$ cat config.mk
export PLATFORM = asap7
export DESIGN_NAME = fetch_queue
export DESIGN_NICKNAME = d
export VERILOG_FILES = /design/src/rtl/fetch_queue.sv
export SDC_FILE = /design/constraint.sdc
export NUM_CORES = 1
export LEC_CHECK = 0
export ABC_AREA = 1
export BUFFER_PORTS_ARGS = -buffer_cell BUFx2_ASAP7_75t_R
export CORE_MARGIN = 1
export CORE_UTILIZATION = 61
export CORNER = BC
export CTS_BUF_LIST = BUFx16f_ASAP7_75t_R
export CTS_CLUSTER_DIAMETER = 25
export DETAILED_ROUTE_END_ITERATION = 7
export MAX_ROUTING_LAYER = M5
export PLACE_DENSITY = 0.94
export SYNTH_ARGS = -nofsm -noshare
export SYNTH_HDL_FRONTEND = slang
export SYNTH_SLANG_ARGS = --single-unit
$ cat constraint.sdc
# times in ps, capacitances in fF
create_clock -name clk -period 472 [get_ports clk]
set_input_delay 94.4 -clock clk [delete_from_list [all_inputs] [get_ports clk]]
set_output_delay 94.4 -clock clk [all_outputs]
set_load 1 [all_outputs]
$ cat src/rtl/fetch_queue.sv
// Instruction prefetch FIFO between fetch and decode.
// Holds {inst, pc+4} pairs; a decode redirect drops every queued entry.
module fetch_queue #(
    parameter int DEPTH = 4,
    parameter int W     = 32
) (
    input  logic                       clk,
    input  logic                       reset,
    input  logic                       push_valid,
    output logic                       push_ready,
    input  logic [W-1:0]               inst_F,
    input  logic [W-1:0]               pc_plus4_F,
    input  logic                       pop,
    input  logic                       flush,
    output logic [W-1:0]               inst_D,
    output logic [W-1:0]               pc_plus4_D,
    output logic                       valid_D,
    output logic [$clog2(DEPTH):0]     count,
    output logic                       full,
    output logic                       empty,
    output logic                       overflow
);

    localparam int AW = $clog2(DEPTH);
    localparam int PW = AW + 1;

    logic [2*W-1:0] mem_q [DEPTH];
    logic [PW-1:0]  wptr_q, wptr_d;
    logic [PW-1:0]  rptr_q, rptr_d;
    logic           ovf_q, ovf_d;
    logic           push_acc;
    logic           pop_acc;
    logic [2*W-1:0] head;

    // Pointer MSB separates the full case from the empty case.
    assign full  = (wptr_q[AW-1:0] == rptr_q[AW-1:0]) &&
                   (wptr_q[AW] != rptr_q[AW]);
    assign empty = (wptr_q == rptr_q);
    assign count = wptr_q - rptr_q;

    assign push_ready = !full;
    assign overflow   = ovf_q;

    assign push_acc = push_valid && !full && !flush;
    assign pop_acc  = pop && !empty && !flush;

    assign head       = mem_q[rptr_q[AW-1:0]];
    assign valid_D    = !empty;
    assign inst_D     = empty ? '0 : head[2*W-1:W];
    assign pc_plus4_D = empty ? '0 : head[W-1:0];

    always_comb begin
        wptr_d = wptr_q;
        rptr_d = rptr_q;
        ovf_d  = ovf_q;
        if (flush) begin
            rptr_d = wptr_q;
        end else begin
            if (push_acc)
                wptr_d = wptr_q + PW'(1);
            if (pop_acc)
                rptr_d = rptr_q + PW'(1);
            if (push_valid && full)
                ovf_d = 1'b1;
        end
    end

    always_ff @(posedge clk) begin
        if (reset) begin
            wptr_q <= '0;
            rptr_q <= '0;
            ovf_q  <= 1'b0;
        end else begin
            wptr_q <= wptr_d;
            rptr_q <= rptr_d;
            ovf_q  <= ovf_d;
        end
    end

    // Storage is left uninitialised; the pointers alone define validity.
    always_ff @(posedge clk) begin
        if (!reset && push_acc)
            mem_q[wptr_q[AW-1:0]] <= {inst_F, pc_plus4_F};
    end

endmodule

==> results of run 1 <==
## layout by cell type (no fill, tap or decap), drive strengths merged
cell      n
AND3      1
AND2      2
AOI21     7
XOR2      4
XNOR2     4
INV     285
DFFHQN  265
FA        1
AO21      3
OA21    323
NAND3   258
OAI21   259
NAND2   263
BUF     193
NOR2     16
## per-layer routing
| layer | global-route usage [%] | wire [um] | vias up |
|---|---|---|---|
| M2 | 27.8 | 1690 | 8714 |
| M5 | 1.84 | 121 | 0 |
| M3 | 26.2 | 2500 | 1041 |
| M7 | - | 0 | - |
| M6 | - | 0 | 0 |
| M4 | 2.20 | 560 | 136 |
| M1 | - | - | 6014 |
## area by class of cell
cell class                 instances  area [um2]
timing repair buffer             178        14.7
sequential                       265        77.3
tap                              146        4.26
fill                            1867         147
clock buffer                      15        4.81
clock inverter                     9       0.612
multi-input combinational       1141         132
inverter                         276        12.2
## kinds of logic (layout without fill, tap and decap cells)
family          after synthesis  in the layout
buf+inv                     501            478
xor+xnor                      8              8
flops                       265            265
fa+ha+maj                     1              1
simple gates                540            540
compound gates              592            592
## tightest hold or removal path: stages, from the launching register on
cell and delay (ps):
DFFHQNx1 36, INVx1 8, OAI21x1 6, NAND2x1 6
## state kept, by name, summed over array words and instances (netlist names), named ones only
register  flops
mem_q       256
wptr_q        3
overflow      1
rptr_q        3
## worst paths after layout
path | end | slack [ps] | cells after the start
worst max-delay path | pc_plus4_D[31] | 83 | 6
worst min-delay path | mem_q[2][4] | 43 | 3
worst max register to register | mem_q[3][62] | 156 | 7
worst min register to register | mem_q[2][4] | 43 | 3
## through the flow
step | worst slack, ps | power, W | area, um2 | cells | hold WS, ps
after floorplan | 202 | 0.00208 | 243 | 1907 | 41.1
after global placement | 136 | 0.00217 | 241 | 2006 | 41.9
after detailed placement | 132 | 0.00219 | 241 | 2006 | 42.4
after CTS | 87.2 | 0.00277 | 246 | 2030 | 42.9
after global routing | 75.9 | 0.00284 | 246 | 2030 | 44.0
final | 82.5 | 0.00277 | 246 | 2030 | 42.6
## power groups by stage
| stage | registers, W | logic, W | clock network, W |
|---|---|---|---|
| final | 0.00121 | 0.000952 | 0.000607 |
| after global routing | 0.00121 | 0.000997 | 0.000627 |
| after CTS | 0.00121 | 0.000952 | 0.000607 |
| after detailed placement | 0.00124 | 0.000948 | 0 |
| after global placement | 0.00124 | 0.000933 | 0 |
| after floorplan | 0.00123 | 0.000849 | 0 |
==> impl_results.md, run 1 <==
- DR WL/cell: around 2.4 um
- FMAX: around 2.6 GHz
- Final setup viols: 0
- TNS Setup: 0 ps
- Top-count cell post-synth: OA21x2
- Top cell type's share of synthesized area: about a third
- Crit path from: wptr_q[0]
- WP data arrival: between 200 and 300 ps
- Global-route wire length before repair: 7.66 mm
- Least-Margin Pin Slew: ~210 ps
- Clock tree buffer depth: 3
- Synth cell types: 23
- Leak: roughly 150 nW
- Placeable Area: a little under 400 um2
- Adder and majority gate portion of the synthesized area: less than 1%
- Worst Path Class, Setup: reg2out
- Part of the cycle the worst path needs: about 83%
- Die width: 22.0 um
- Delay-heaviest family, CP: flip-flops
- Clk_skew: about 3.1 ps
- # clock sinks: 265
- CTS clk-pin slew, worst paths: 17 ps
- CTS Buf Count: 15
- Final net count: 1,947
- Post-DP HPWL: 2.96 mm
- Worst EP required: between 300 and 400 ps
- Critical path, cell by cell: XOR2x2 -> NOR2x2 -> NAND2x1 -> BUFx3 -> OA21x2 -> BUFx2
- Min-delay worst type: reg2reg
- Worst setup EP type: output port
- Syn Area/Cell: about 0.13 um2
- Beginning of the worst hold path: mem_q[2][4]
- Syn Nets: around 2,000
- Total grt overflow: 0
- CTS tree: done
- Resize count post-CTS: 0
- Simple-gate portion of the synthesized area: between 20% and 30%
- Hold violation total from the final report: 0
- Vias per inst: a little under 8
- Switching Fraction: roughly a third
- Compound-Gate Fraction of Synth Area: 26.5%
- Worst-Skew Late Latency: approximately 53 ps
- Relative slew slack: approximately a third
- Clock root cell: BUFx16f
- GRT Total Usage: 15.7%
- Largest family of logic cells by synthesized area: simple AND/OR/NAND/NOR gates
- Top_reg_cell synth: DFFHQNx1
- Pint: ~0.0019 W
- Via count: roughly 16,000
- Worst Path Max Fanout: 42
- Worst stage delay on the critical path: around 68 ps
- # hold bufs at CTS: 0
- Router iterations before antenna repair: 6
- Row cnt: between 70 and 80
- Max-slew violation count: 0
- # IOs: 141
- Synth top cells by count: OA21x2 (323), INVx1 (275), DFFHQNx1 (265), NAND2x1 (261), OAI21x1 (259)
- Total routed wirelength: 4.87 mm
- Synth Register Bits: between 200 and 300
- Sequential share of power: 43.7%
- FFs w/ async S/R, synth: 0%
- Post-synthesis cell area: 243 um2
- RSZ-0062 raised after global routing: false
- Iter 0 DRT Violations: 230
- Antenna Nets Post-Route: 0
- Share of layout cells above drive strength 1: 29.1%
- PD cells: roughly 11,000 nW/um2
- Combinational share of power: approximately 34%
- Initial Util: about three fifths
- Ys Warns: 1
- Critical-path top delay cell: DFFHQNx1
- Buffers plus inverters on the worst setup path: 2
- Register area share after synthesis: a little under a third
- XOR/XNOR Fraction of Synth Area: less than 1%
- Max Cap Violations: 0
- Final GP Congestion: approximately 0.57
- # diodes: 0
- Outcome: complete, no violations
- # Post-CTS Setup Buffers: 0
- R2r startpoint: wptr_q[0]
- Synth Instances: 1,907
- Maximum VDD drop: ~4300 uV
- Htree depth: 1
- Largest net degree at the start of global routing: around 130
- Post-Route Utilization: a little over three fifths
- Area Growth Syn to Fin: 1.32%
- Vias in the first global route: between 15,000 and 20,000
- Power share of the clock group: 21.9%
- Die Y: 22.0 um
- Die Area: 482 um2
- Tmin final: 389 ps
- DRC: 0
- Synth area leaders: DFFHQNx1 (32%), NAND3x1 (17%), OA21x2 (14%)
- Port Buffer Count: 140
- Worst setup SP type: register
- Sw power: 0.000904 W
- Area leader, netlist: DFFHQNx1
(Power assumes the default switching activity.)
==> run 2: changes to the inputs <==
ABC_AREA = 0   (was 1)
CORE_UTILIZATION = 54   (was 61)
PLACE_DENSITY = 0.9   (was 0.94)
clock period = 325 ps   (was 472 ps; I/O delays follow)
==> run 2 against run 1 <==
  * Sequential power up 56%
  * Final cell count down 13%
  * Setup slack worse by 73 ps
  * Synthesized cell count down 17%
  * Clock skew up 1.6 ps
  * Sequential share of layout area up 6.4 points
  * Clock power up 47%
  * Via count down 8.3%
  * Hold slack worse by 7.2 ps
  * Critical endpoint is now pc_plus4_D[20]
  * Largest cell class unchanged
  * Largest power group unchanged
  * Highest routed layer unchanged
==> impl_results.md, run 2 <==
- Top-count cell post-synth: INVx1
- FMAX: 3.17 GHz
- Total grt overflow: 0
- # diodes: 0
- R2R setup slack: about 50 ps
- Pint: between 0.002 and 0.003 W
- Final setup viols: 0
- # IOs: around 140
- DRC: 0
- Compound-Gate Fraction of Synth Area: 25.1%
- Max FFs per register: 256
- Beginning of the worst hold path: pc_plus4_F[20]
- Ys Warns: 1
- Final net count: 1,694
- CTS tree: done
- Least-Margin Pin Slew: ~220 ps
- Worst setup EP type: output port
- Vias in the first global route: 13,222
- Worst-Skew Late Latency: roughly 53 ps
- RR Endpoint: mem_q[1][29]
- Antenna Nets Post-Route: 0
- Synth cell types: 28
- Top cell type's share of synthesized area: 40.1%
- Part of the cycle the worst path needs: a little over nine tenths
- Clock tree buffer depth: 3
- Global-route wire length before repair: a little under 7 mm
- Die width: around 21 um
- Syn Area/Cell: approximately 0.12 um2
- Hold path endpoint: mem_q[0][20]
- Sw power: 0.00109 W
- Clock root cell: BUFx16f
- DR WL/cell: ~2.5 um
- Hold violation total from the final report: 0
- Register-to-Register Path Depth: 7
- Syn Nets: around 1,600
- Synth top cells by count: INVx1 (266), DFFHQNx1 (265), OA21x2 (255), OR4x1 (196), BUFx2 (149)
- Switching Fraction: around 28%
- Row cnt: 69
- Combinational share of power: 28.6%
- Register area share after synthesis: 40.1%
- Share of layout cells above drive strength 1: about 41%
- Port Buffer Count: 140
- Htree depth: 1
- Hold Path Cell Cnt: 3
- # hold bufs at CTS: 0
- RSZ-0062 raised after global routing: false
- Via count: 14,590
- Post-synthesis cell area: approximately 190 um2
- Synth Register Bits: 265
- Outcome: complete, no violations
- Relative slew slack: 30.7%
- Placeable Area: between 300 and 400 um2
- Most common cell after layout, fill and taps aside: INVx1
- Area Growth Syn to Fin: 6.15%
- Clk_skew: around 4.7 ps
- Simple-gate portion of the synthesized area: about a fifth
- Total routed wirelength: 4.37 mm
- Area leader, netlist: DFFHQNx1
- XOR/XNOR Fraction of Synth Area: less than 1%
- Max-slew violation count: 0
- Tmin final: between 300 and 400 ps
- Die Y: about 21 um
- Vias per inst: slightly above 8
- Min-delay worst type: in2reg
- Largest family of logic cells by synthesized area: compound AO/OA/AOI/OAI gates
- Synth area leaders: DFFHQNx1 (40%), OA21x2 (14%), OR4x1 (10%)
- Initial Util: a little over half
- Router iterations before antenna repair: 4
- R2r startpoint: wptr_q[1]
- Die Area: ~440 um2
- Maximum VDD drop: 5550 uV
- Max Cap Violations: 0
- Post-Route Utilization: between 50% and 60%
- Power share of the clock group: a little under a quarter
- Final GP Congestion: approximately 0.64
- Post-DP HPWL: ~2.6 mm
- PD cells: 19,000 nW/um2
- Worst setup SP type: register
- Worst Path Max Fanout: 37
- GRT Total Usage: 15.2%
- Adder and majority gate portion of the synthesized area: less than 1%
- CTS Buf Count: 15
- Worst EP required: between 200 and 300 ps
- TNS Setup: 0 ps
- Synth Instances: around 1,600
- Top_reg_cell synth: DFFHQNx1
- # clock sinks: roughly 270
- Worst Path Class, Setup: reg2out
- Most frequent cells in the layout: INVx1 (266), DFFHQNx1 (261), OA21x2 (255)
- FFs w/ async S/R, synth: 0%
- Sequential share of power: 48.6%
- Iter 0 DRT Violations: approximately 480
- WP data arrival: between 200 and 300 ps
- CTS clk-pin slew, worst paths: roughly 17 ps
- Largest net degree at the start of global routing: 85
- Leak: between 100 and 150 nW
run 2: metrics by stage:
step	hold slack [ps]	cells	power [W]	setup WS, ps	instance area, um2
detailed placement	36.4	1733	0.00302	50.9	198
CTS	32.4	1757	0.00388	0.864	203
finish	35.5	1769	0.00389	9.66	204
global placement	36.1	1733	0.00301	57.3	198
global route	32.3	1769	0.00398	1.04	204
floorplan	35.3	1579	0.00285	67.6	193
run 2: cell families after synthesis:
family	Yosys count
compound gates	455
xor+xnor	5
fa+ha+maj	1
buf+inv	434
flops	265
simple gates	419
run 2: routing by layer:
| metal | share of wire, % | GRT usage [%] | wire length, um |
|---|---|---|---|
| M7 | 0 | - | 0 |
| M6 | 0 | - | 0 |
| M5 | 3.5 | 2.64 | 151 |
| M4 | 13 | 2.06 | 551 |
| M3 | 49 | 24.2 | 2130 |
| M2 | 35 | 27.5 | 1530 |
run 2: worst max-delay path by stage:
stage,startpoint,to,slack (ps),cells past startpoint
after floorplan,rptr_q[1],pc_plus4_D[10],68,7
after global placement,wptr_q[1],pc_plus4_D[18],57,6
after detailed placement,wptr_q[1],pc_plus4_D[6],51,6
after CTS,wptr_q[1],pc_plus4_D[6],0.9,6
after global routing,rptr_q[0],pc_plus4_D[6],1,6
final,rptr_q[1],pc_plus4_D[20],10,6
run 2: power by group through the flow:
stage / registers, W / clock network (W) / logic (W)
5_1_grt: 0.00190 / 0.000920 / 0.00116
3_3_place_gp: 0.00193 / 0 / 0.00108
6_report: 0.00189 / 0.000891 / 0.00111
4_1_cts: 0.00189 / 0.000889 / 0.00110
3_5_place_dp: 0.00193 / 0 / 0.00109
2_1_floorplan: 0.00191 / 0 / 0.000934
run 2: cell type report:
class,count,area [um2]
Sequential cell,265,77.3
Tap cell,138,4.02
Timing Repair Buffer,194,15.7
Inverter,268,11.8
Clock buffer,15,4.81
Clock inverter,9,0.685
Fill cell,1663,147
Multi-Input combinational cell,880,90.0
run 2: worst max-delay path, cell delays in order (launching register included):
cell      delay [ps]
DFFHQNx2          52
XNOR2x2           24
AND3x1            25
INVx1             10
BUFx4             34
OA21x2            24
BUFx2             14
run 2: repair_timing:
action	4_1_cts	5_1_grt
pin swaps	0	0
setup buffers	0	12
setup endpoints to repair	58	57
gates resized for setup	3	1
endpoints found under the hold margin	0	0
==> run 3: changes to the inputs <==
CORE_MARGIN = unset   (was 1)
TNS_END_PERCENT = 5   (was unset)
clock period = 260 ps   (was 325 ps; I/O delays follow)
==> run 3 against run 2 <==
  * The run now ends with negative setup slack unresolved
  * Critical path depth shrank 2
  * Hold slack lost 14 ps
  * Sequential cell count is the same
  * Sequential share of layout area shrank 1.3 points
  * Largest power group unchanged
  * Clock skew grew 1.8 ps
  * Utilization grew 2.0 points
  * Combinational power grew 32%
  * Via count grew 2.6%
==> impl_results.md, run 3 (synthesis gave the netlist of run 2 again) <==
- Die Area: 436 um2
- GRT Total Usage: 16.2%
- Vias per inst: 8.38
- Sw power: ~0.0014 W
- Post-DP HPWL: 2.68 mm
- DRC: 0
- Most common cell after layout, fill and taps aside: INVx1
- Die width: approximately 21 um
- # clock sinks: roughly 270
- Clk_skew: ~6.6 ps
- Multi-input gate area: ~90 um2
- CTS tree: done
- Fill cells: roughly 1,700
- # hold bufs at CTS: 0
- Least-Margin Pin Slew: roughly 180 ps
- Worst Path Class, Setup: reg2out
- Port Buffer Count: 140
- Leak: roughly 150 nW
- M4 wire length: about 650 um
- Max Cap Violations: 0
- Final net count: 1,710
- Relative slew slack: 42.3%
- Initial Util: 54.8%
- Switching Fraction: 27.9%
- Worst Path Max Fanout: 46
- Combinational share of power: between 20 and 30%
- Hold violation total from the final report: 0
- Global-route wire length before repair: 7.12 mm
- Via count: ~15,000
- Total routed wirelength: about 4.6 mm
- Worst EP required: between 200 and 250 ps
- Post-Route Utilization: about 60%
- # IOs: ~140
- Area Growth Syn to Fin: 9.87%
- M2 wire length: about 1.5 mm
- Outcome: finished, violations left
- Design Power: 0.00502 W
- Row cnt: ~70
- Min-delay worst type: in2reg
- Maximum VDD drop: around 8800 uV
- Worst setup EP type: output port
- Final setup viols: between 60 and 70
- Final GP Congestion: approximately 0.62
- DR WL/cell: about 2.6 um
- FMAX: between 3 and 4 GHz
- Share of layout cells above drive strength 1: ~42%
- Vias in the first global route: around 14,000
- Pint: 0.00362 W
- Clock root cell: BUFx16f
- Register Area: between 70 and 80 um2
- Sequential share of power: between 40% and 50%
- Max FFs per register: 256
- PD cells: between 20,000 and 25,000 nW/um2
- Part of the cycle the worst path needs: 110%
- WL M3: between 2 and 2.5 mm
- CTS Buf Count: 15
- Failing checks: negative setup slack
- Antenna Nets Post-Route: 0
- RSZ-0062 raised after global routing: true
- Most frequent cells in the layout: INVx1 (264), DFFHQNx1 (263), OA21x2 (255)
- Die Y: roughly 21 um
- Worst-Skew Late Latency: 55 ps
- Iter 0 DRT Violations: between 500 and 600
- Placeable Area: roughly 350 um2
- Power share of the clock group: about a quarter
- Router iterations before antenna repair: 4
- Max-slew violation count: 0
- Total grt overflow: 0
- WP data arrival: between 200 and 250 ps
- Largest net degree at the start of global routing: roughly 120
- Tmin final: 287 ps
- Htree depth: 1
- Clock tree buffer depth: 3
- Worst setup SP type: register
- Setup slack after layout: -27.0 ps
- # diodes: 0
- CTS clk-pin slew, worst paths: about 18 ps
==> run 3: metal layers <==
layer / up-vias / global-route usage (%) / part of all wire (%)
M1: 5563 / - / -
M2: 7947 / 28.6 / 33
M3: 1325 / 26.2 / 50
M4: 130 / 2.92 / 14
M5: 0 / 2.28 / 2.8
M6: 0 / - / 0
M7: - / - / 0
==> run 3: through the flow <==
step	hold slack [ps]	setup slack, ps	setup TNS (ps)	instance area, um2	std cells
global placement	36.1	24.5	0	199	1737
global route	18.3	-23.8	-1206	212	1786
CTS	19.4	-16.5	-832	211	1784
floorplan	35.3	15.6	0	193	1579
finish	21.5	-27.0	-1220	212	1786
detailed placement	36.6	18.2	0	199	1737
==> run 3: worst paths after layout <==
| kind | startpoint | to | slack, ps | depth (start not counted) |
|---|---|---|---|---|
| worst max register to register | rptr_q[0] | mem_q[0][34] | 20 | 7 |
| worst min-delay path | pc_plus4_F[12] | mem_q[0][12] | 21 | 3 |
| worst max-delay path | register | pc_plus4_D[8] | -27 | 4 |
| worst min register to register | mem_q[1][29] | mem_q[1][29] | 37 | 1 |
==> run 3: worst max-delay path: stages, from the launching register on <==
cell and delay (ps):
DFFHQNx1 44, BUFx5 29, OA211x2 50, OA21x2 18
BUFx2 14
==> run 3: cell type report <==
class,instances,share of cell area [%]
timing repair buffer,210,10.2
clock inverter,8,0.420
tap,138,1.90
sequential,265,36.6
multi-input combinational,880,42.8
clock buffer,17,2.58
inverter,268,5.63
==> run 3: power by group through the flow <==
stage | registers [W] | logic [W] | clock network (W)
after CTS | 0.00236 | 0.00143 | 0.00119
after global routing | 0.00238 | 0.00152 | 0.00123
after global placement | 0.00241 | 0.00136 | 0
after floorplan | 0.00239 | 0.00117 | 0
final | 0.00237 | 0.00146 | 0.00120
after detailed placement | 0.00241 | 0.00138 | 0
==> run 3: what timing repair did <==
| action | 4_1_cts | 5_1_grt |
|---|---|---|
| resized for setup | 88 | 26 |
| hold endpoints to repair | 0 | 0 |
| setup buffers | 9 | 1 |
| pin swaps | 15 | 21 |
| endpoints found under the setup margin | 69 | 68 |
| cloned | 13 | 1 |
